The PDK used here is ASAP7 with modified .lib files: the timing, capacitance and power values were changed, while the .lef, .gds and wire RC files are unchanged. All results below are for the modified .lib, and differ from what the original PDK gives.

### src/rtl/comb_job_scheduler_if.sv
// Client-side request/response bus of comb_job_scheduler: requesters drive
// operands and response accepts, the scheduler drives accepts and responses.
interface comb_job_scheduler_if #(
  parameter int NREQ = 4,
  parameter int NW   = 8,
  parameter int RW   = 16
);
  logic [NREQ-1:0]    req_valid;
  logic [NREQ*NW-1:0] req_n;
  logic [NREQ*NW-1:0] req_m;
  logic [NREQ-1:0]    req_ready;
  logic [NREQ-1:0]    rsp_valid;
  logic [NREQ-1:0]    rsp_ready;
  logic [RW-1:0]      rsp_data;
  logic               rsp_err;

  modport master (
    output req_valid, req_n, req_m, rsp_ready,
    input  req_ready, rsp_valid, rsp_data, rsp_err
  );

  modport slave (
    input  req_valid, req_n, req_m, rsp_ready,
    output req_ready, rsp_valid, rsp_data, rsp_err
  );
endinterface

### src/rtl/comb_job_scheduler.sv
// Round-robin scheduler sharing one C(n,m) engine among NREQ requesters.
// Optional WAIT-state watchdog is enabled by defining COMB_SCHED_WATCHDOG_EN.
module comb_job_scheduler #(
  parameter int NREQ        = 4,
  parameter int NW          = 8,
  parameter int RW          = 16,
  parameter int WDOG_CYCLES = 4096
) (
  input  logic                    clk,
  input  logic                    rst,
  comb_job_scheduler_if.slave     bus,
  output logic                    eng_start,
  output logic [NW-1:0]           eng_n,
  output logic [NW-1:0]           eng_m,
  output logic                    eng_abort,
  input  logic                    eng_done,
  input  logic [RW-1:0]           eng_result,
  output logic                    busy,
  output logic [$clog2(NREQ)-1:0] grant_id
);
  localparam int IDW = $clog2(NREQ);

  typedef enum logic [2:0] {S_IDLE, S_GRANT, S_LAUNCH, S_WAIT, S_RESP} state_e;

  state_e          state_q, state_d;
  logic [IDW-1:0]  rr_ptr_q, rr_ptr_d;
  logic [IDW-1:0]  grant_id_q, grant_id_d;
  logic [NREQ-1:0] req_ready_q, req_ready_d;
  logic [NREQ-1:0] rsp_valid_q, rsp_valid_d;
  logic [RW-1:0]   rsp_data_q, rsp_data_d;
  logic            eng_start_q, eng_start_d;
  logic [NW-1:0]   eng_n_q, eng_n_d;
  logic [NW-1:0]   eng_m_q, eng_m_d;
  logic            busy_q, busy_d;
  logic            found;
  logic [IDW-1:0]  winner;

`ifdef COMB_SCHED_WATCHDOG_EN
  localparam int CW = $clog2(WDOG_CYCLES + 1);
  logic [CW-1:0]   wdog_q, wdog_d;
  logic            eng_abort_q, eng_abort_d;
  logic            rsp_err_q, rsp_err_d;
`endif

  // First valid requester at or above rr_ptr, wrapping past NREQ-1.
  always_comb begin
    found  = 1'b0;
    winner = '0;
    for (int k = 0; k < NREQ; k++) begin
      automatic int idx = (int'(rr_ptr_q) + k) % NREQ;
      if (!found && bus.req_valid[idx]) begin
        found  = 1'b1;
        winner = IDW'(idx);
      end
    end
  end

  // NOTE: every variable gets a default before the case so no path infers a latch.
  always_comb begin
    state_d     = state_q;
    rr_ptr_d    = rr_ptr_q;
    grant_id_d  = grant_id_q;
    req_ready_d = '0;
    rsp_valid_d = rsp_valid_q;
    rsp_data_d  = rsp_data_q;
    eng_start_d = 1'b0;
    eng_n_d     = eng_n_q;
    eng_m_d     = eng_m_q;
`ifdef COMB_SCHED_WATCHDOG_EN
    wdog_d      = wdog_q;
    eng_abort_d = 1'b0;
    rsp_err_d   = rsp_err_q;
`endif
    unique case (state_q)
      S_IDLE: begin
        if (found) begin
          state_d             = S_GRANT;
          grant_id_d          = winner;
          req_ready_d[winner] = 1'b1;
          eng_n_d             = bus.req_n[int'(winner)*NW +: NW];
          eng_m_d             = bus.req_m[int'(winner)*NW +: NW];
        end
      end
      S_GRANT: begin
        if (eng_m_q > eng_n_q) begin
          // C(n,m)=0 for m>n: answer directly without occupying the engine.
          state_d                 = S_RESP;
          rsp_valid_d             = '0;
          rsp_valid_d[grant_id_q] = 1'b1;
          rsp_data_d              = '0;
`ifdef COMB_SCHED_WATCHDOG_EN
          rsp_err_d               = 1'b0;
`endif
        end else begin
          state_d     = S_LAUNCH;
          eng_start_d = 1'b1;
        end
      end
      S_LAUNCH: begin
        state_d = S_WAIT;
`ifdef COMB_SCHED_WATCHDOG_EN
        wdog_d  = '0;
`endif
      end
      S_WAIT: begin
        if (eng_done) begin
          state_d                 = S_RESP;
          rsp_valid_d             = '0;
          rsp_valid_d[grant_id_q] = 1'b1;
          rsp_data_d              = eng_result;
`ifdef COMB_SCHED_WATCHDOG_EN
          rsp_err_d               = 1'b0;
        end else if (wdog_q == CW'(WDOG_CYCLES - 1)) begin
          state_d                 = S_RESP;
          rsp_valid_d             = '0;
          rsp_valid_d[grant_id_q] = 1'b1;
          rsp_data_d              = '0;
          rsp_err_d               = 1'b1;
          eng_abort_d             = 1'b1;
        end else begin
          wdog_d                  = wdog_q + CW'(1);
`endif
        end
      end
      S_RESP: begin
        if (bus.rsp_ready[grant_id_q]) begin
          state_d     = S_IDLE;
          rsp_valid_d = '0;
          rr_ptr_d    = (int'(grant_id_q) == NREQ - 1) ? '0 : grant_id_q + 1'b1;
        end
      end
      default: state_d = S_IDLE;
    endcase
    busy_d = (state_d != S_IDLE);
  end

  // NOTE: sequential state uses non-blocking assignments so all registers update together.
  always_ff @(posedge clk) begin
    if (rst) begin
      state_q     <= S_IDLE;
      rr_ptr_q    <= '0;
      grant_id_q  <= '0;
      req_ready_q <= '0;
      rsp_valid_q <= '0;
      rsp_data_q  <= '0;
      eng_start_q <= 1'b0;
      eng_n_q     <= '0;
      eng_m_q     <= '0;
      busy_q      <= 1'b0;
`ifdef COMB_SCHED_WATCHDOG_EN
      wdog_q      <= '0;
      eng_abort_q <= 1'b0;
      rsp_err_q   <= 1'b0;
`endif
    end else begin
      state_q     <= state_d;
      rr_ptr_q    <= rr_ptr_d;
      grant_id_q  <= grant_id_d;
      req_ready_q <= req_ready_d;
      rsp_valid_q <= rsp_valid_d;
      rsp_data_q  <= rsp_data_d;
      eng_start_q <= eng_start_d;
      eng_n_q     <= eng_n_d;
      eng_m_q     <= eng_m_d;
      busy_q      <= busy_d;
`ifdef COMB_SCHED_WATCHDOG_EN
      wdog_q      <= wdog_d;
      eng_abort_q <= eng_abort_d;
      rsp_err_q   <= rsp_err_d;
`endif
    end
  end

  assign bus.req_ready = req_ready_q;
  assign bus.rsp_valid = rsp_valid_q;
  assign bus.rsp_data  = rsp_data_q;
  assign eng_start     = eng_start_q;
  assign eng_n         = eng_n_q;
  assign eng_m         = eng_m_q;
  assign busy          = busy_q;
  assign grant_id      = grant_id_q;
`ifdef COMB_SCHED_WATCHDOG_EN
  assign eng_abort     = eng_abort_q;
  assign bus.rsp_err   = rsp_err_q;
`else
  assign eng_abort     = 1'b0;
  assign bus.rsp_err   = 1'b0;
`endif
endmodule

### src/flat_wrapper.sv
// flat-port wrapper written by rule: the top's interface ports become plain ports
module comb_job_scheduler_flat 
#(
  parameter int NREQ        = 4,
  parameter int NW          = 8,
  parameter int RW          = 16,
  parameter int WDOG_CYCLES = 4096
)
  (clk, rst, eng_start, eng_n, eng_m, eng_abort, eng_done, eng_result, busy, grant_id, bus_req_valid, bus_req_n, bus_req_m, bus_rsp_ready, bus_req_ready, bus_rsp_valid, bus_rsp_data, bus_rsp_err);
  comb_job_scheduler_if #(.NREQ(NREQ), .NW(NW), .RW(RW)) bus_i ();
  input  logic clk;
  input  logic rst;
  output logic eng_start;
  output logic [NW-1:0] eng_n;
  output logic [NW-1:0] eng_m;
  output logic eng_abort;
  input  logic eng_done;
  input  logic [RW-1:0] eng_result;
  output logic busy;
  output logic [$clog2(NREQ)-1:0] grant_id;
  input wire logic [$bits(bus_i.req_valid)-1:0] bus_req_valid;
  input wire logic [$bits(bus_i.req_n)-1:0] bus_req_n;
  input wire logic [$bits(bus_i.req_m)-1:0] bus_req_m;
  input wire logic [$bits(bus_i.rsp_ready)-1:0] bus_rsp_ready;
  output wire logic [$bits(bus_i.req_ready)-1:0] bus_req_ready;
  output wire logic [$bits(bus_i.rsp_valid)-1:0] bus_rsp_valid;
  output wire logic [$bits(bus_i.rsp_data)-1:0] bus_rsp_data;
  output wire logic [$bits(bus_i.rsp_err)-1:0] bus_rsp_err;
  assign bus_i.req_valid = bus_req_valid;
  assign bus_i.req_n = bus_req_n;
  assign bus_i.req_m = bus_req_m;
  assign bus_i.rsp_ready = bus_rsp_ready;
  assign bus_req_ready = bus_i.req_ready;
  assign bus_rsp_valid = bus_i.rsp_valid;
  assign bus_rsp_data = bus_i.rsp_data;
  assign bus_rsp_err = bus_i.rsp_err;
  comb_job_scheduler #(.NREQ(NREQ), .NW(NW), .RW(RW), .WDOG_CYCLES(WDOG_CYCLES)) u_core (.clk(clk), .rst(rst), .bus(bus_i), .eng_start(eng_start), .eng_n(eng_n), .eng_m(eng_m), .eng_abort(eng_abort), .eng_done(eng_done), .eng_result(eng_result), .busy(busy), .grant_id(grant_id));
endmodule
### config.mk
export PLATFORM = asap7
export DESIGN_NAME = comb_job_scheduler_flat
export DESIGN_NICKNAME = d
export VERILOG_FILES = /design/src/rtl/comb_job_scheduler_if.sv /design/src/rtl/comb_job_scheduler.sv /design/src/flat_wrapper.sv
export SDC_FILE = /design/constraint.sdc
export NUM_CORES = 1
export LEC_CHECK = 0
export BC_NLDM_LIB_FILES = /design/modified/asap7sc7p5t_AO_RVT_FF_nldm_211120.lib /design/modified/asap7sc7p5t_INVBUF_RVT_FF_nldm_220122.lib /design/modified/asap7sc7p5t_OA_RVT_FF_nldm_211120.lib /design/modified/asap7sc7p5t_SIMPLE_RVT_FF_nldm_211120.lib /design/modified/asap7sc7p5t_SEQ_RVT_FF_nldm_220123.lib
export CAP_MARGIN = 10
export CORE_AREA = 3 3 11.8 12
export CORNER = BC
export DETAILED_ROUTE_END_ITERATION = 16
export DIE_AREA = 0 0 14.8 15
export DONT_BUFFER_PORTS = 1
export GPL_TIMING_DRIVEN = 0
export MAX_ROUTING_LAYER = M5
export PLACE_DENSITY = 0.76
export SLEW_MARGIN = 20
export SYNTH_ARGS = -nofsm -noshare
export SYNTH_HDL_FRONTEND = slang
export SYNTH_SLANG_ARGS = --single-unit
export TNS_END_PERCENT = 20
### constraint.sdc
# times in ps, capacitances in fF
create_clock -name clk -period 475 [get_ports clk]
set_input_delay 23.75 -clock clk [delete_from_list [all_inputs] [get_ports clk]]
set_output_delay 23.75 -clock clk [all_outputs]
set_load 2 [all_outputs]
### asap7_excerpts/config.mk
# Some lines of asap7/config.mk
# The design's config.mk overrides what is set with ?=.
export DONT_USE_CELLS          = *x1p*_ASAP7* *xp*_ASAP7*
export DONT_USE_CELLS          += SDF* ICG*
export IO_PLACER_H             ?= M4
export IO_PLACER_V             ?= M5
export PLACE_DENSITY ?= 0.60
export MIN_ROUTING_LAYER       ?= M2
export MIN_CLK_ROUTING_LAYER   ?= M4
export MAX_ROUTING_LAYER       ?= M7
### asap7_excerpts/tech.lef
# Some lines of asap7/lef/asap7_tech_1x_201209.lef
LAYER M1
  TYPE ROUTING ;
  DIRECTION VERTICAL ;
  PITCH 0.036 ;
  WIDTH 0.018 ;
END M1
LAYER M2
  TYPE ROUTING ;
  DIRECTION HORIZONTAL ;
  WIDTH 0.018 ;
  PITCH 0.045 0.036 ;
END M2
LAYER M3
  TYPE ROUTING ;
  DIRECTION VERTICAL ;
  PITCH 0.036 ;
  WIDTH 0.018 ;
END M3
LAYER M4
  TYPE ROUTING ;
  DIRECTION HORIZONTAL ;
  PITCH 0.048 ;
  WIDTH 0.024 ;
END M4
LAYER M5
  TYPE ROUTING ;
  DIRECTION VERTICAL ;
  PITCH 0.048 ;
  WIDTH 0.024 ;
END M5
LAYER M6
  TYPE ROUTING ;
  DIRECTION HORIZONTAL ;
  PITCH 0.064 ;
  WIDTH 0.032 ;
END M6
LAYER M7
  TYPE ROUTING ;
  DIRECTION VERTICAL ;
  PITCH 0.064 ;
  WIDTH 0.032 ;
  TYPE ROUTING ;
  DIRECTION VERTICAL ;
END M7
# Some lines of asap7/lef/asap7sc7p5t_28_R_1x_220121a.lef
SITE asap7sc7p5t
  CLASS CORE ;
  SIZE 0.054 BY 0.270 ;
END asap7sc7p5t
### asap7_excerpts/setRC.tcl
# Some lines of asap7/setRC.tcl
# kohm/um and fF/um, for estimates until the routed wires are extracted.
set_layer_rc -layer M2 -resistance 4.62311E-02 -capacitance 1.84542E-01
set_layer_rc -layer M3 -resistance 3.63251E-02 -capacitance 1.53955E-01
set_layer_rc -layer M4 -resistance 2.03083E-02 -capacitance 1.89434E-01
set_layer_rc -layer M5 -resistance 1.93005E-02 -capacitance 1.71593E-01
set_layer_rc -layer M6 -resistance 1.18619E-02 -capacitance 1.76146E-01
set_layer_rc -layer M7 -resistance 1.25311E-02 -capacitance 1.47030E-01
set_wire_rc -signal -resistance 3.23151E-02 -capacitance 1.73323E-01
set_wire_rc -clock -resistance 5.13971E-02 -capacitance 1.44549E-01
### asap7_excerpts/modified/cells.lib
/* modified .lib: these are not the original PDK's values */
/* Excerpt of the modified library that the flow read. It holds, for a selection of cell families,
   the type with the most total area after synthesis of run 1. Some cells of the worst setup path
   after layout of run 1 are included. Some of that path's arcs have their delay table, with only
   the index points near the path's slews and loads. Where several tables fit an arc's edges, the
   slowest sets its delay; tables that set no delay on this path are left out. The other tables are
   samples, cut to their first index points. Units and nominal conditions, the same in each file,
   are given once. Everything else is left out. */
/* /design/modified/asap7sc7p5t_AO_RVT_FF_nldm_211120.lib (modified) */
library (asap7sc7p5t_AO_RVT_FF_nldm_211120) {
  delay_model : table_lookup;
  capacitive_load_unit (1,ff);
  leakage_power_unit : "1pW";
  time_unit : "1ps";
  voltage_unit : "1V";
  input_threshold_pct_fall : 50;
  input_threshold_pct_rise : 50;
  nom_voltage : 0.77;
  output_threshold_pct_fall : 50;
  output_threshold_pct_rise : 50;
  slew_lower_threshold_pct_fall : 10;
  slew_lower_threshold_pct_rise : 10;
  slew_upper_threshold_pct_fall : 90;
  slew_upper_threshold_pct_rise : 90;
  lu_table_template (delay_template_7x7_x1) {
    variable_1 : input_net_transition;
    variable_2 : total_output_net_capacitance;
  }
  power_lut_template (power_template_7x7_x1) {
    variable_1 : input_transition_time;
    variable_2 : total_output_net_capacitance;
  }
  cell (AO21x1_ASAP7_75t_R) {
    area : 0.08748;
    leakage_power () {
      value : 222.261;
    }
    pin (Y) {
      direction : output;
      function : "(A1 * A2) + (B)";
      max_capacitance : 46.08;
      internal_power () {
        related_pin : "B";
        when : "(!A1 * !A2)";
        rise_power (power_template_7x7_x1) {
          index_1 ("5, 10, 20");
          index_2 ("0.72, 1.44");
          values ( \
            "0.155704, 0.163029", \
            "0.148228, 0.154255", \
            "0.14385, 0.149314" \
          );
        }
      }
    }
    pin (A1) {
      direction : input;
      capacitance : 0.78741;
    }
    pin (A2) {
      direction : input;
      capacitance : 0.8054;
    }
    pin (B) {
      direction : input;
      capacitance : 0.805768;
    }
  }
  cell (AO21x2_ASAP7_75t_R) {
    area : 0.10206;
    pin (Y) {
      direction : output;
      function : "(A1 * A2) + (B)";
      max_capacitance : 92.16;
      timing () {
        related_pin : "A2";
        timing_sense : positive_unate;
        timing_type : combinational;
        cell_fall (delay_template_7x7_x1) {
          index_1 ("5, 10, 20");
          index_2 ("5.76, 11.52");
          values ( \
            "31.2371, 40.9142", \
            "33.0373, 42.7015", \
            "37.0436, 46.66" \
          );
        }
      }
    }
    pin (A1) {
      direction : input;
      capacitance : 0.786936;
    }
    pin (A2) {
      direction : input;
      capacitance : 0.807159;
    }
    pin (B) {
      direction : input;
      capacitance : 0.80748;
    }
  }
}
/* /design/modified/asap7sc7p5t_INVBUF_RVT_FF_nldm_220122.lib (modified) */
library (asap7sc7p5t_INVBUF_RVT_FF_nldm_211120) {
  lu_table_template (delay_template_7x7_x1) {
    variable_1 : input_net_transition;
    variable_2 : total_output_net_capacitance;
  }
  power_lut_template (power_template_7x7_x1) {
    variable_1 : input_transition_time;
    variable_2 : total_output_net_capacitance;
  }
  cell (BUFx6f_ASAP7_75t_R) {
    area : 0.1458;
    leakage_power () {
      value : 443.581;
    }
    pin (Y) {
      direction : output;
      function : "A";
      max_capacitance : 184.32;
      timing () {
        related_pin : "A";
        timing_sense : positive_unate;
        timing_type : combinational;
        cell_fall (delay_template_7x7_x1) {
          index_1 ("10, 20, 40");
          index_2 ("2.88, 5.76, 11.52, 23.04, 46.08");
          values ( \
            "11.3603, 12.7365, 15.0832, 19.2075, 27.0648", \
            "13.9745, 15.372, 17.6758, 21.7977, 29.6759", \
            "17.7265, 19.2015, 21.6121, 25.823, 33.7287" \
          );
        }
      }
    }
    pin (A) {
      direction : input;
      capacitance : 1.67978;
    }
  }
  cell (INVx1_ASAP7_75t_R) {
    area : 0.04374;
    leakage_power () {
      value : 83.1713;
    }
    pin (Y) {
      direction : output;
      function : "!A";
      max_capacitance : 46.08;
      internal_power () {
        related_pin : "A";
        rise_power (power_template_7x7_x1) {
          index_1 ("5, 10");
          index_2 ("0.72, 1.44, 2.88");
          values ( \
            "0.156114, 0.160783, 0.164614", \
            "0.150311, 0.153121, 0.155965" \
          );
        }
      }
    }
    pin (A) {
      direction : input;
      capacitance : 0.663205;
    }
  }
  cell (INVx2_ASAP7_75t_R) {
    area : 0.05832;
    pin (Y) {
      direction : output;
      function : "!A";
      max_capacitance : 92.16;
      timing () {
        related_pin : "A";
        timing_sense : negative_unate;
        timing_type : combinational;
        cell_fall (delay_template_7x7_x1) {
          index_1 ("40, 80, 160");
          index_2 ("1.44, 2.88");
          values ( \
            "10.0545, 14.3957", \
            "12.4228, 18.1821", \
            "14.9235, 22.5519" \
          );
        }
      }
    }
    pin (A) {
      direction : input;
      capacitance : 1.28084;
    }
  }
}
/* /design/modified/asap7sc7p5t_OA_RVT_FF_nldm_211120.lib (modified) */
library (asap7sc7p5t_OA_RVT_FF_nldm_211120) {
  lu_table_template (delay_template_7x7_x1) {
    variable_1 : input_net_transition;
    variable_2 : total_output_net_capacitance;
  }
  cell (OA21x2_ASAP7_75t_R) {
    area : 0.10206;
    leakage_power () {
      value : 156.279;
    }
    pin (Y) {
      direction : output;
      function : "(A1 * B) + (A2 * B)";
      max_capacitance : 92.16;
    }
    pin (A1) {
      direction : input;
      capacitance : 0.661642;
    }
    pin (A2) {
      direction : input;
      capacitance : 0.693884;
    }
    pin (B) {
      direction : input;
      capacitance : 0.680863;
    }
  }
  cell (OAI22x1_ASAP7_75t_R) {
    area : 0.1458;
    pin (Y) {
      direction : output;
      function : "(!A1 * !A2) + (!B1 * !B2)";
      max_capacitance : 46.08;
      timing () {
        related_pin : "B1";
        timing_sense : negative_unate;
        timing_type : combinational;
        when : "(A1 * A2 * !B2)";
        cell_rise (delay_template_7x7_x1) {
          index_1 ("10, 20");
          index_2 ("0.72, 1.44");
          values ( \
            "13.3302, 15.7732", \
            "15.9691, 18.6749" \
          );
        }
      }
    }
    pin (A1) {
      direction : input;
      capacitance : 1.28147;
    }
    pin (A2) {
      direction : input;
      capacitance : 1.42865;
    }
    pin (B1) {
      direction : input;
      capacitance : 1.1817;
    }
    pin (B2) {
      direction : input;
      capacitance : 1.33671;
    }
  }
}
/* /design/modified/asap7sc7p5t_SIMPLE_RVT_FF_nldm_211120.lib (modified) */
library (asap7sc7p5t_SIMPLE_RVT_FF_nldm_250407) {
  lu_table_template (delay_template_7x7) {
    variable_1 : input_net_transition;
    variable_2 : total_output_net_capacitance;
  }
  cell (AND2x2_ASAP7_75t_R) {
    area : 0.08748;
    cell_leakage_power : 158.104;
    leakage_power () {
      value : 158.104;
    }
    pin (Y) {
      direction : output;
      function : "(A * B)";
      max_capacitance : 92.16;
      timing () {
        related_pin : "A";
        timing_sense : positive_unate;
        timing_type : combinational;
        cell_rise (delay_template_7x7) {
          index_1 ("5, 10, 20");
          index_2 ("1.44, 2.88");
          values ( \
            "16.8588, 19.7455", \
            "17.984, 20.868", \
            "19.9923, 22.8916" \
          );
        }
      }
    }
    pin (A) {
      direction : input;
      capacitance : 0.718219;
    }
    pin (B) {
      direction : input;
      capacitance : 0.732804;
    }
  }
  cell (MAJx2_ASAP7_75t_R) {
    area : 0.13122;
    cell_leakage_power : 201.222;
    leakage_power () {
      value : 201.222;
    }
    pin (Y) {
      direction : output;
      function : "(A * B) + (A * C) + (B * C)";
      max_capacitance : 92.16;
      timing () {
        related_pin : "A";
        timing_sense : positive_unate;
        timing_type : combinational;
        cell_rise (delay_template_7x7) {
          index_1 ("5, 10, 20");
          index_2 ("1.44, 2.88");
          values ( \
            "15.4061, 17.7897", \
            "16.7451, 19.125", \
            "19.3938, 21.7666" \
          );
        }
      }
    }
    pin (A) {
      direction : input;
      capacitance : 0.778905;
    }
    pin (B) {
      direction : input;
      capacitance : 1.47583;
    }
    pin (C) {
      direction : input;
      capacitance : 1.27093;
    }
  }
  cell (NAND2x1_ASAP7_75t_R) {
    area : 0.08748;
    cell_leakage_power : 188.399;
    leakage_power () {
      value : 188.399;
    }
    pin (Y) {
      direction : output;
      function : "(!A) + (!B)";
      max_capacitance : 46.08;
      timing () {
        related_pin : "A";
        timing_sense : negative_unate;
        timing_type : combinational;
        cell_rise (delay_template_7x7) {
          index_1 ("5, 10");
          index_2 ("0.72, 1.44");
          values ( \
            "10.9345, 13.7577", \
            "13.2455, 16.0856" \
          );
        }
      }
    }
    pin (A) {
      direction : input;
      capacitance : 1.25162;
    }
    pin (B) {
      direction : input;
      capacitance : 1.25344;
    }
  }
  cell (NOR2x1_ASAP7_75t_R) {
    area : 0.08748;
    cell_leakage_power : 94.0394;
    leakage_power () {
      value : 94.0394;
    }
    pin (Y) {
      direction : output;
      function : "(!A * !B)";
      max_capacitance : 46.08;
      timing () {
        related_pin : "A";
        timing_sense : negative_unate;
        timing_type : combinational;
        cell_rise (delay_template_7x7) {
          index_1 ("5, 10, 20");
          index_2 ("0.72, 1.44, 2.88");
          values ( \
            "8.3746, 10.7062, 15.2666", \
            "9.87886, 12.2849, 16.8681", \
            "11.8168, 14.6855, 19.7782" \
          );
        }
      }
    }
    pin (A) {
      direction : input;
      capacitance : 1.57969;
    }
    pin (B) {
      direction : input;
      capacitance : 1.60108;
    }
  }
  cell (OR4x1_ASAP7_75t_R) {
    area : 0.10206;
    cell_leakage_power : 136.58;
    leakage_power () {
      value : 136.58;
    }
    pin (Y) {
      direction : output;
      function : "(A) + (B) + (C) + (D)";
      max_capacitance : 46.08;
      timing () {
        related_pin : "A";
        timing_sense : positive_unate;
        timing_type : combinational;
        cell_rise (delay_template_7x7) {
          index_1 ("5, 10, 20");
          index_2 ("0.72, 1.44, 2.88");
          values ( \
            "8.45804, 10.2044, 13.4796", \
            "9.66655, 11.415, 14.6997", \
            "11.3324, 13.1158, 16.4285" \
          );
        }
      }
    }
    pin (A) {
      direction : input;
      capacitance : 0.899994;
    }
    pin (B) {
      direction : input;
      capacitance : 0.840694;
    }
    pin (C) {
      direction : input;
      capacitance : 0.838898;
    }
    pin (D) {
      direction : input;
      capacitance : 0.863707;
    }
  }
  cell (TIELOx1_ASAP7_75t_R) {
    area : 0.04374;
    cell_leakage_power : 2.19465;
    leakage_power () {
      value : 2.19465;
    }
    pin (L) {
      direction : output;
      function : "0";
    }
  }
  cell (XOR2x2_ASAP7_75t_R) {
    area : 0.16038;
    cell_leakage_power : 362.756;
    leakage_power () {
      value : 362.756;
    }
    pin (Y) {
      direction : output;
      function : "(A * !B) + (!A * B)";
      max_capacitance : 92.16;
      timing () {
        related_pin : "A";
        timing_sense : non_unate;
        timing_type : combinational;
        cell_rise (delay_template_7x7) {
          index_1 ("5, 10, 20");
          index_2 ("1.44, 2.88, 5.76");
          values ( \
            "20.185, 22.444, 26.2896", \
            "21.4671, 23.7298, 27.5746", \
            "23.697, 25.9616, 29.8088" \
          );
        }
      }
    }
    pin (A) {
      direction : input;
      capacitance : 1.23482;
    }
    pin (B) {
      direction : input;
      capacitance : 1.34136;
    }
  }
}
/* /design/modified/asap7sc7p5t_SEQ_RVT_FF_nldm_220123.lib (modified) */
library (asap7sc7p5t_SEQ_RVT_FF_nldm_220123) {
  lu_table_template (delay_template_7x7) {
    variable_1 : input_net_transition;
    variable_2 : total_output_net_capacitance;
  }
  power_lut_template (passive_power_template_7x1) {
    variable_1 : input_transition_time;
  }
  cell (DFFHQNx1_ASAP7_75t_R) {
    area : 0.2916;
    leakage_power () {
      value : 271.256;
    }
    pin (QN) {
      direction : output;
      function : "IQN";
      max_capacitance : 46.08;
      timing () {
        related_pin : "CLK";
        timing_sense : non_unate;
        timing_type : rising_edge;
        cell_rise (delay_template_7x7) {
          index_1 ("20, 40");
          index_2 ("2.88, 5.76");
          values ( \
            "49.9376, 59.694", \
            "53.9073, 63.6625" \
          );
        }
      }
    }
    pin (CLK) {
      direction : input;
      capacitance : 0.53245;
      internal_power () {
        when : "(!D * !QN)";
        fall_power (passive_power_template_7x1) {
          index_1 ("5, 10");
          values ( \
            "0.766435, 0.760248" \
          );
        }
      }
    }
    pin (D) {
      direction : input;
      capacitance : 0.633777;
    }
    ff (IQN,IQNN) {
      clocked_on : "CLK";
      next_state : "!D";
    }
  }
}
The following results are with the modified .lib, not the original.
# Cells and area after synthesis of run 1, for the excerpt's cell types
# synth_cell_usage
cell_type,count,total_area_um2
DFFHQNx1,49,14.288
INVx1,67,2.931
AO21x1,31,2.712
NOR2x1,31,2.712
OA21x2,22,2.245
OR4x1,20,2.041
AND2x2,23,2.012
NAND2x1,15,1.312
BUFx6f,7,1.021
OAI22x1,7,1.021
XOR2x2,5,0.802
INVx2,7,0.408
AO21x2,3,0.306
MAJx2,1,0.131
TIELOx1,1,0.044
types not in the excerpt (23),92,10.512
total,381,44.498

# Slew, load and delay along the final worst setup path of run 1
# With extracted wires. A load is pins plus wire; the timer also models wire resistance, so a delay can differ from the table's value at that load.
# layout_path_start
path_type,register to register
launch_clk_at_ps,36.8
# layout_path_arcs
cell_type,pins,edges,input_wire_delay_ps,in_slew_ps,fanout,output_load_fF,cell_delay_ps,t_out_ps
DFFHQNx1,CLK -> QN,rise -> rise,0.0,29.4,4,5.00,58.7,95.5
INVx2,A -> Y,rise -> fall,0.5,42.0,3,2.55,13.5,109.4
AO221x2,C -> Y,fall -> fall,0.2,17.4,2,2.51,40.9,150.5
AO21x2,A2 -> Y,fall -> fall,0.2,17.8,7,7.90,38.3,189.0
BUFx6f,A -> Y,fall -> fall,2.9,35.6,10,13.34,19.8,211.8
BUFx6f,A -> Y,fall -> fall,3.7,18.3,10,8.58,15.9,231.4
OA211x2,A2 -> Y,fall -> fall,0.4,9.7,1,0.86,29.1,260.9
AO21x1,B -> Y,fall -> fall,0.0,12.7,1,1.67,26.0,286.9
OAI22x1,B1 -> Y,fall -> rise,0.3,17.6,1,0.69,15.2,302.4
# layout_capture
arrival_ps,302.4
t_required_ps,499.0
path_slack_ps,196.5

The following results are with the modified .lib, not the original.
==> qor.txt, run 1 <==
Core ar. - 75.58 sq um
Fin util - 63.29%
Cell internal pwr - 538.1 uW
Vias in the first global route - 3,019
CP Launch Type - flip-flop
Seq cells post-synth - 49
Die width - 14.80 um
All-Layer GR Usage - 8.049%
Clock Sinks - 49
Fin area - 47.84 sq um
Worst vdd ir - 4.139 mV
Reg power frac - 32.8%
Worst r2r src - u_core.rr_ptr_q[1]
Synth cell count leaders - 67 x INVx1, 49 x DFFHQNx1, 31 x AO21x1, 31 x NOR2x1, 23 x AND2x2
FF-to-FF path depth - 8
Mean routed wirelength per cell - 2.554 um
Setup Fix Bufs, Post-CTS - 0
Chip height - 15 um
Area Growth Syn to Fin - 7.504%
Logic gate share of total power - 56.2%
ANT nets after route - 0
First-pass GRT wire length - 1735 um
Dpl hpwl - 1004 um
Mapped cell area - 44.50 sq um
Main synth FF type - DFFHQNx1
Ant. Diodes - 0
Critical R2R Capture - u_core.eng_m[6]
Max Slew Vio Count - 0
Top-area cell type share of the netlist area - 32.11%
M4 WL - 234 um
Clk network pwr share - 11.0%
Layout net count - 490
Routed length on M2 - 366 um
Mean post-synth cell area - 0.1168 sq um
Routed wire length - 1185 um
Worst setup EP type - flip-flop
Asr flop ratio synth - 0%
H-Tree Depth - 2
Crit path kind - flip-flop to flip-flop
Setup TNS - 0 ps
HP Start - bus_req_n[11]
Final period utilization - 58.62%
CP max FO - 10
Starting Density - 58.87%
Final setup fails - 0
Critical path startpoint - u_core.rr_ptr_q[1]
Hold crit path type - input pin to flip-flop
Period minus WS final - 278.5 ps
Most frequent cell after synthesis - INVx1
Die area - 222.0 sq um
Critical path data required time - 499 ps
Synth area leader - DFFHQNx1
Top Ports - 137
Initial DRC Count - 67
Detail Route M3 WL - 459 um
Gpl congestion - 0.6112
Leak - 0.05718 uW
Yosys warnings - 1
Syn Inst Count - 381
Sw power - 348.2 uW
DR pass1 iterations - 4
Rel. slew slack - 69.23%
Final Skew - 4.309 ps
Root Driver - BUFx2
Grt ovf - 0
Setup WS pre-CTS - 206.4 ps
DR vias/cell - 6.942
Clock latency on the worst-skew pair - 37 ps
PD cells - 18,530 nW/um^2
CP Data Arrival Time - 302 ps
CTS tree - built
Switching share of power - 39.28%
Worst slew pin tran - 98.45 ps
TritonCTS buffer count - 5
Final WS setup - 196.5 ps
R2R Setup Slk - 197 ps
Ranking of synthesized cells by area - DFFHQNx1 32%, INVx1 6.6%, AO21x1 6.1%
Row cnt - 32
Clock Path Buffers - 2
DP Area - 46.41 sq um
Post-route DRC - 0
Largest net degree at the start of global routing - 16
Sequential area share after synthesis - 32.11%
Final Hold Viols - 0
Share of cells above drive strength 1 - 35.00%
RSZ-0062 raised after global routing - no
Max_cap viols - 0
Setup crit end - u_core.eng_m[6]
Post-synthesis cell type count - 38
IO Port Bufs - 0
Vias - 3,221
CTS clk-pin slew, worst paths - 29 ps
Max Freq - 3591 MHz
Outcome - finished clean
-- registers in the layout (all words and copies together) (netlist names) --
name,flops
u_core.bus.req_ready,4
u_core.bus.rsp_data,16
u_core.bus.rsp_valid,4
u_core.busy,1
u_core.eng_m,8
u_core.eng_n,8
u_core.eng_start,1
u_core.grant_id,2
u_core.rr_ptr_q,2
u_core.state_q,3
-- power by group through the flow --
stage | sequential, uW | clock [uW] | combinational, uW
floorplan | 292 | 0 | 454
global placement | 298 | 0 | 488
detailed placement | 298 | 0 | 490
CTS | 291 | 99.2 | 500
global route | 294 | 103 | 518
finish | 291 | 97.7 | 498
-- how the worst min path moves through the flow --
stage / cells past startpoint / to
2_1_floorplan: 1 / u_core.eng_m[4]
3_3_place_gp: 1 / u_core.eng_n[1]
3_5_place_dp: 1 / u_core.eng_m[7]
4_1_cts: 2 / u_core.eng_n[3]
5_1_grt: 2 / u_core.eng_n[3]
6_report: 2 / u_core.eng_n[3]
-- layout make-up --
cell class,instances,area [sq um]
multi-input combinational,232,24.38
tie,2,0.08748
clock buffer,6,0.5395
sequential,49,14.29
timing repair buffer,10,0.7290
inverter,76,3.514
fill,457,27.75
tap,64,1.866
buffer,23,2.274
clock inverter,2,0.1604
-- layer usage --
| layer | global-route usage, % | up-vias | share of wire (%) |
|---|---|---|---|
| M4 | 6.289 | 74 | 20 |
| M3 | 10.21 | 229 | 39 |
| M7 | - | - | 0 |
| M6 | - | 0 | 0 |
| M2 | 10.85 | 1614 | 31 |
| M5 | 3.708 | 0 | 10 |
| M1 | - | 1304 | - |
-- what timing repair did --
action / 4_1_cts / 5_1_grt
resized for setup: 0 / 0
endpoints found under the hold margin: 6 / 1
hold buffers: 9 / 1
setup endpoints to repair: 0 / 0
-- worst max-delay path: stages, from the launching register on --
cell and delay (ps):
DFFHQNx1 59, INVx2 13, AO221x2 41, AO21x2 38, BUFx6f 20, BUFx6f 16
OA211x2 29, AO21x1 26, OAI22x1 15
-- cell families (layout without fill, tap and decap cells) --
family	after synthesis	in the layout	share of synthesized area, %
AO/OA/AOI/OAI	105	105	27.13
other	1	2	0.09830
buffers and inverters	99	117	13.01
AND/OR/NAND/NOR	118	118	24.48
flip-flops	49	49	32.11
XOR/XNOR	8	8	2.883
adder cells (fa/ha/maj)	1	1	0.2949
-- cells in the final DEF, fill, tap and decap left out, types with 12 or more instances in the layout --
master,n
AND2x2,23
BUFx2,27
OA21x2,22
NOR2x1,31
INVx1,67
OA211x2,12
NAND2x1,15
AO21x1,31
DFFHQNx1,49
OR4x1,20
-- stage by stage --
step / hold slack [ps] / std cells / total power (uW)
after global routing: 0.1310 / 464 / 914.4
after detailed placement: 31.62 / 446 / 788.4
final: 1.149 / 464 / 886.4
after CTS: 0.09949 / 463 / 890.0
after global placement: 31.54 / 446 / 785.6
after floorplan: 31.13 / 382 / 745.5
No activity file was read; power rests on OpenSTA's default activity.
==> inputs of run 2 (changes only) <==
- CORE_AREA: 3 3 11.8 12 -> 3 3 12 12.2
- DIE_AREA: 0 0 14.8 15 -> 0 0 15 15.2
- clock period: 475 -> 230 ps (I/O delays scaled with it)
The following results are with the modified .lib, not the original.
==> run 2 against run 1 <==
  * The flow now finishes with violations (setup timing)
  * Sequential share of layout area fell by 2.2 points
  * Sequential cell count stayed put
  * Wire length increased by 8.4%
  * Register-to-register slack got worse by 220 ps
  * Critical path depth unchanged
  * Die area increased by 2.7%
  * Non-clock buffer count up 46
  * Setup slack worse by 220 ps
  * Maximum frequency grew 11%
  * Via count up 7.2%
  * Critical path type unchanged
==> qor.txt, run 2 (synthesis gave the netlist of run 1 again) <==
Chip height - 15.20 um (+1.3%)
Core ar. - 79.87 sq um (+5.7%)
First-pass GRT wire length - 1878 um (+8.2%)
Area of the multi-input gates - 24.64 sq um (+1.1%)
Largest net degree at the start of global routing - 15 (-1)
Hold EP - u_core.eng_m[5]
Top Ports - 137 (unchanged)
Fin area - 52.24 sq um (+9.2%)
WHS Path Cells - 2 (unchanged)
Outcome - finished with violations
Initial DRC Count - 75 (+12%)
CP max FO - 8 (-2)
Filler cells - 415 (-9.2%)
Clock Sinks - 49 (unchanged)
Worst slew pin tran - 98.33 ps (-0.1184 ps)
Row cnt - 33 (+3.1%)
Area Growth Syn to Fin - 17.40%
M4 WL - 222 um (-5.1%)
Starting Density - 55.71% (-3.2 points)
Hold crit path type - input pin to flip-flop
Max_cap viols - 0 (unchanged)
Routed length on M2 - 398 um (+8.7%)
Ant. Diodes - 0 (unchanged)
Worst r2r src - u_core.rr_ptr_q[1]
Fin util - 65.41% (+2.1 points)
Vias - 3,452 (+7.2%)
Rel. slew slack - 69.27% (about the same)
Root Driver - BUFx2
Final period utilization - 109.0% (+50 points)
Final WS setup - -20.75 ps (-217.3 ps)
Dpl hpwl - 1022 um (+1.9%)
CTS tree - built
Max reg flops - 16 (unchanged)
Share of cells above drive strength 1 - 45.41% (+10 points)
CP Launch Type - flip-flop
Critical R2R Capture - u_core.eng_n[7]
CP Data Arrival Time - 278 ps (-24 ps)
Worst setup EP type - flip-flop
All-Layer GR Usage - 8.450% (+0.40 points)
FF-to-FF path depth - 8 (unchanged)
Critical path data required time - 258 ps (-241 ps)
Layout net count - 537 (+9.6%)
Routed wire length - 1285 um (+8.4%)
H-Tree Depth - 2 (unchanged)
Final Skew - 3.654 ps (-0.6546 ps)
Max Freq - 3988 MHz (+11%)
DR pass1 iterations - 2 (-2)
DP Area - 46.51 sq um (+0.22%)
Die width - 15 um (+1.4%)
R2R Setup Slk - -21 ps (-217 ps)
Worst vdd ir - 9.566 mV (+130%)
Clock Path Buffers - 2 (unchanged)
PD cells - 38,520 nW/um^2 (+110%)
Crit path kind - flip-flop to flip-flop
Detail Route M3 WL - 552 um (+20%)
Die area - 228.0 sq um (+2.7%)
Gpl congestion - 0.5912 (-3.3%)
Final Hold Viols - 0 (unchanged)
Flip-flop and latch area - 14.46 sq um (+1.2%)
Max Slew Vio Count - 0 (unchanged)
Grt ovf - 0 (unchanged)
Final setup fails - 36 (+36)
TritonCTS buffer count - 5 (unchanged)
Most frequent cells in the layout - 64 x INVx1, 56 x BUFx2, 37 x DFFHQNx1
ANT nets after route - 0 (unchanged)
Period minus WS final - 250.7 ps (-27.70 ps)
HP Start - bus_req_m[13]
Post-route DRC - 0 (unchanged)
DR vias/cell - 6.729 (-3.1%)
Mean routed wirelength per cell - 2.505 um (-1.9%)
Violated checks - setup timing
CTS clk-pin slew, worst paths - 28 ps (about the same)
IO Port Bufs - 0 (unchanged)
Vias in the first global route - 3,344 (+11%)
Leak - 0.06414 uW (+12%)
RSZ-0062 raised after global routing - yes
Most common cell after layout, fill and taps aside - INVx1
Clock latency on the worst-skew pair - 37 ps (about the same)
[run 2: worst max path at each step]
stage,startpoint,endpoint,slack [ps],cells after the start
floorplan,u_core.rr_ptr_q[1],u_core.eng_n[5],-23,8
global placement,u_core.rr_ptr_q[1],u_core.eng_n[5],-36,8
detailed placement,u_core.rr_ptr_q[1],u_core.eng_n[5],-37,8
CTS,u_core.rr_ptr_q[1],u_core.eng_m[6],-20,8
global route,u_core.state_q[2],u_core.eng_n[3],-25,7
finish,u_core.rr_ptr_q[1],u_core.eng_n[7],-21,8
[run 2: critical path: stages, from the launching register on]
cell	delay, ps
DFFHQNx2	53
INVx2	11
AO221x2	39
AO21x2	35
BUFx6f	17
BUFx6f	13
OA211x2	28
AO21x1	26
OAI22x1	15
[run 2: layout make-up]
class	count	share of cell area (%)
well taps	66	3.684
repair buffers	56	8.261
tie cells	2	0.1675
clock buffers	8	1.647
flip-flops and latches	49	27.69
plain buffers	23	4.549
inverters	76	6.838
multi-input cells	233	47.17
[run 2: power by group]
| group | switching (uW) | internal (uW) |
|---|---|---|
| logic | 531 | 621 |
| registers | 105 | 501 |
| clock network | 106 | 148 |
| total | 743 | 1270 |
[run 2: per-stage QoR]
| step | hold WS [ps] | cells | setup slack, ps | power (uW) | setup TNS, ps |
|---|---|---|---|---|---|
| floorplan | 18.88 | 382 | -23.27 | 1541 | -452.4 |
| global placement | 19.29 | 448 | -36.32 | 1625 | -1000 |
| detailed placement | 19.63 | 448 | -36.79 | 1633 | -1065 |
| CTS | 0.1661 | 510 | -20.07 | 1995 | -520.4 |
| global route | 0.1649 | 513 | -24.97 | 2074 | -680.5 |
| finish | 0.8710 | 513 | -20.75 | 2012 | -488.2 |
[run 2: routing by layer]
layer | vias to the layer above | part of all wire [%] | GRT usage, %
M1 | 1401 | - | -
M2 | 1752 | 31 | 11.05
M3 | 233 | 43 | 12.36
M4 | 66 | 17 | 5.654
M5 | 0 | 8.6 | 3.050
M6 | 0 | 0 | -
M7 | - | 0 | -
[run 2: timing repair]
action / CTS / global route
endpoints found under the setup margin: 37 / 37
hold buffers: 39 / 0
pin swaps: 14 / 5
resized for setup: 13 / 6
setup buffers: 13 / 3
gates cloned: 2 / 0
hold endpoints to repair: 28 / 0
==> inputs of run 3 (changes only) <==
- SETUP_SLACK_MARGIN: not set -> 5.0
The following results are with the modified .lib, not the original.
==> run 3 against run 2 <==
  * Clock-buffer cell count did not move
  * The flow still finishes with violations (setup timing)
  * First-iteration DRC count fell by 16%
  * Combinational power barely moved
  * Clock power barely moved
  * Critical path type unchanged
  * Utilization did not move
  * Largest cell class unchanged
  * Final cell count did not move
  * Critical path depth did not move
==> qor.txt, run 3 (synthesis gave the netlist of run 1 again) <==
Outcome - finished with violations
Violated checks - setup timing
TritonCTS buffer count - 5 (unchanged)
Critical path startpoint - u_core.rr_ptr_q[1]
IO Port Bufs - 0 (unchanged)
Setup WS pre-CTS - -36.79 ps (unchanged)
Crit path kind - flip-flop to flip-flop
Root Driver - BUFx2
Dpl hpwl - 1022 um (unchanged)
Slowest CP cell - DFFHQNx2
First-pass GRT wire length - 1878 um (unchanged)
Ant. Diodes - 0 (unchanged)
CP max FO - 8 (unchanged)
R2R Setup Slk - -21 ps (about the same)
Worst slew pin tran - 98.30 ps (-0.03412 ps)
Final period utilization - 109.0% (about the same)
Final setup fails - 36 (unchanged)
FF-to-FF path depth - 8 (unchanged)
DR pass1 iterations - 2 (unchanged)
Max Slew Vio Count - 0 (unchanged)
Most frequent cells in the layout - 64 x INVx1, 56 x BUFx2, 37 x DFFHQNx1
Core ar. - 79.87 sq um (unchanged)
Top Ports - 137 (unchanged)
Period minus WS final - 250.6 ps (-0.1071 ps)
CP cell instances - INVx2 -> AO221x2 -> AO21x2 -> BUFx6f -> BUFx6f -> OA211x2 -> AO21x1 -> OAI22x1
ANT nets after route - 0 (unchanged)
Final WS setup - -20.64 ps (+0.1071 ps)
Max reg flops - 16 (unchanged)
Mean routed wirelength per cell - 2.501 um (-0.16%)
PD cells - 38,530 nW/um^2 (about the same)
Most frequent CP cell - BUFx6f
Rel. slew slack - 69.28% (about the same)
Clock Sinks - 49 (unchanged)
Fin area - 52.24 sq um (unchanged)
Row cnt - 33 (unchanged)
Max_cap viols - 0 (unchanged)
Fin util - 65.41% (unchanged)
CP Data Arrival Time - 278 ps (about the same)
Worst setup EP type - flip-flop
Largest net degree at the start of global routing - 15 (unchanged)
Critical R2R Capture - u_core.eng_n[7]
Die width - 15 um (unchanged)
All-Layer GR Usage - 8.450% (unchanged)
DP Area - 46.51 sq um (unchanged)
Leak - 0.06414 uW (unchanged)
Share of cells above drive strength 1 - 45.41% (unchanged)
Die area - 228.0 sq um (unchanged)
Clock Path Buffers - 2 (unchanged)
Routed wire length - 1283 um (-0.16%)
Largest stage delay on the critical path - 53 ps (about the same)
Critical path data required time - 258 ps (about the same)
Final hold slack - 0.7333 ps (-0.1377 ps)
Post-route DRC - 0 (unchanged)
Max Freq - 3990 MHz (about the same)
Area Growth Syn to Fin - 17.40% (unchanged)
Final Skew - 3.657 ps (+0.003060 ps)
CP Launch Type - flip-flop
Initial DRC Count - 63 (-16%)
Worst r2r src - u_core.rr_ptr_q[1]
CTS clk-pin slew, worst paths - 27 ps (about the same)
Starting Density - 55.71% (unchanged)
Vias in the first global route - 3,344 (unchanged)
Hold crit path type - input pin to flip-flop
Gpl congestion - 0.5912 (unchanged)
Vias - 3,452 (unchanged)
Most common cell after layout, fill and taps aside - INVx1
Worst vdd ir - 9.572 mV (about the same)
Chip height - 15.20 um (unchanged)
Final Hold Viols - 0 (unchanged)
Setup crit end - u_core.eng_n[7]
RSZ-0062 raised after global routing - yes
Layout net count - 537 (unchanged)
CTS tree - built
H-Tree Depth - 2 (unchanged)
DR vias/cell - 6.729 (unchanged)
Clock latency on the worst-skew pair - 37 ps (about the same)
Grt ovf - 0 (unchanged)
## run 3: cell counts in the layout (fill, tap and decap cells not counted)
Identical to the previous run, type by type.
## run 3: final cells by class
cell class,count,area (sq um)
Buffer,23,2.377
Tap cell,66,1.925
Tie cell,2,0.08748
Inverter,76,3.572
Fill cell,415,27.63
Timing Repair Buffer,56,4.316
Sequential cell,49,14.46
Clock buffer,8,0.8602
Multi-Input combinational cell,233,24.64
## run 3: repair_timing
action	in CTS	in global routing
setup buffers	13	3
hold buffers	39	0
hold endpoints to repair	28	0
resized for setup	13	6
gates cloned	2	0
pin swaps	14	5
setup endpoints to repair	38	37
## run 3: routing by layer
metal | track usage [%] | wire length, um | part of all wire, %
M7 | - | 0 | 0
M6 | - | 0 | 0
M5 | 3.050 | 111 | 8.7
M4 | 5.654 | 221 | 17
M3 | 12.36 | 551 | 43
M2 | 11.05 | 398 | 31
## run 3: worst min path at each step
stage / from / slack (ps) / depth (start not counted) / end
5_1_grt: bus_req_n[14] / 0.2 / 2 / u_core.eng_n[6]
4_1_cts: bus_req_m[22] / 0.2 / 3 / u_core.eng_m[6]
3_5_place_dp: bus_req_n[4] / 20 / 1 / u_core.eng_n[4]
3_3_place_gp: bus_req_n[9] / 19 / 1 / u_core.eng_n[1]
6_report: bus_req_m[22] / 0.7 / 3 / u_core.eng_m[6]
2_1_floorplan: bus_req_m[12] / 19 / 1 / u_core.eng_m[4]
## run 3: stage by stage
step                      power, uW  std cells  TNS, ps
after floorplan                1541        382   -452.4
after global placement         1625        448    -1000
after detailed placement       1633        448    -1065
after CTS                      1995        510   -520.4
after global routing           2074        513   -680.5
final                          2013        513   -492.5
## run 3: power breakdown
part	leakage (uW)	total (uW)	internal, uW	switching, uW
sequential	0.0153	606	501	105
combinational	0.0478	1150	621	532
clock	0.00111	254	148	106
total	0.0641	2010	1270	743
## run 3: critical path, delay by kind of cell (launching register included)
family	cells	cell delay, ps
AO/OA/AOI/OAI	5	144
flip-flops	1	53
buffers and inverters	3	41
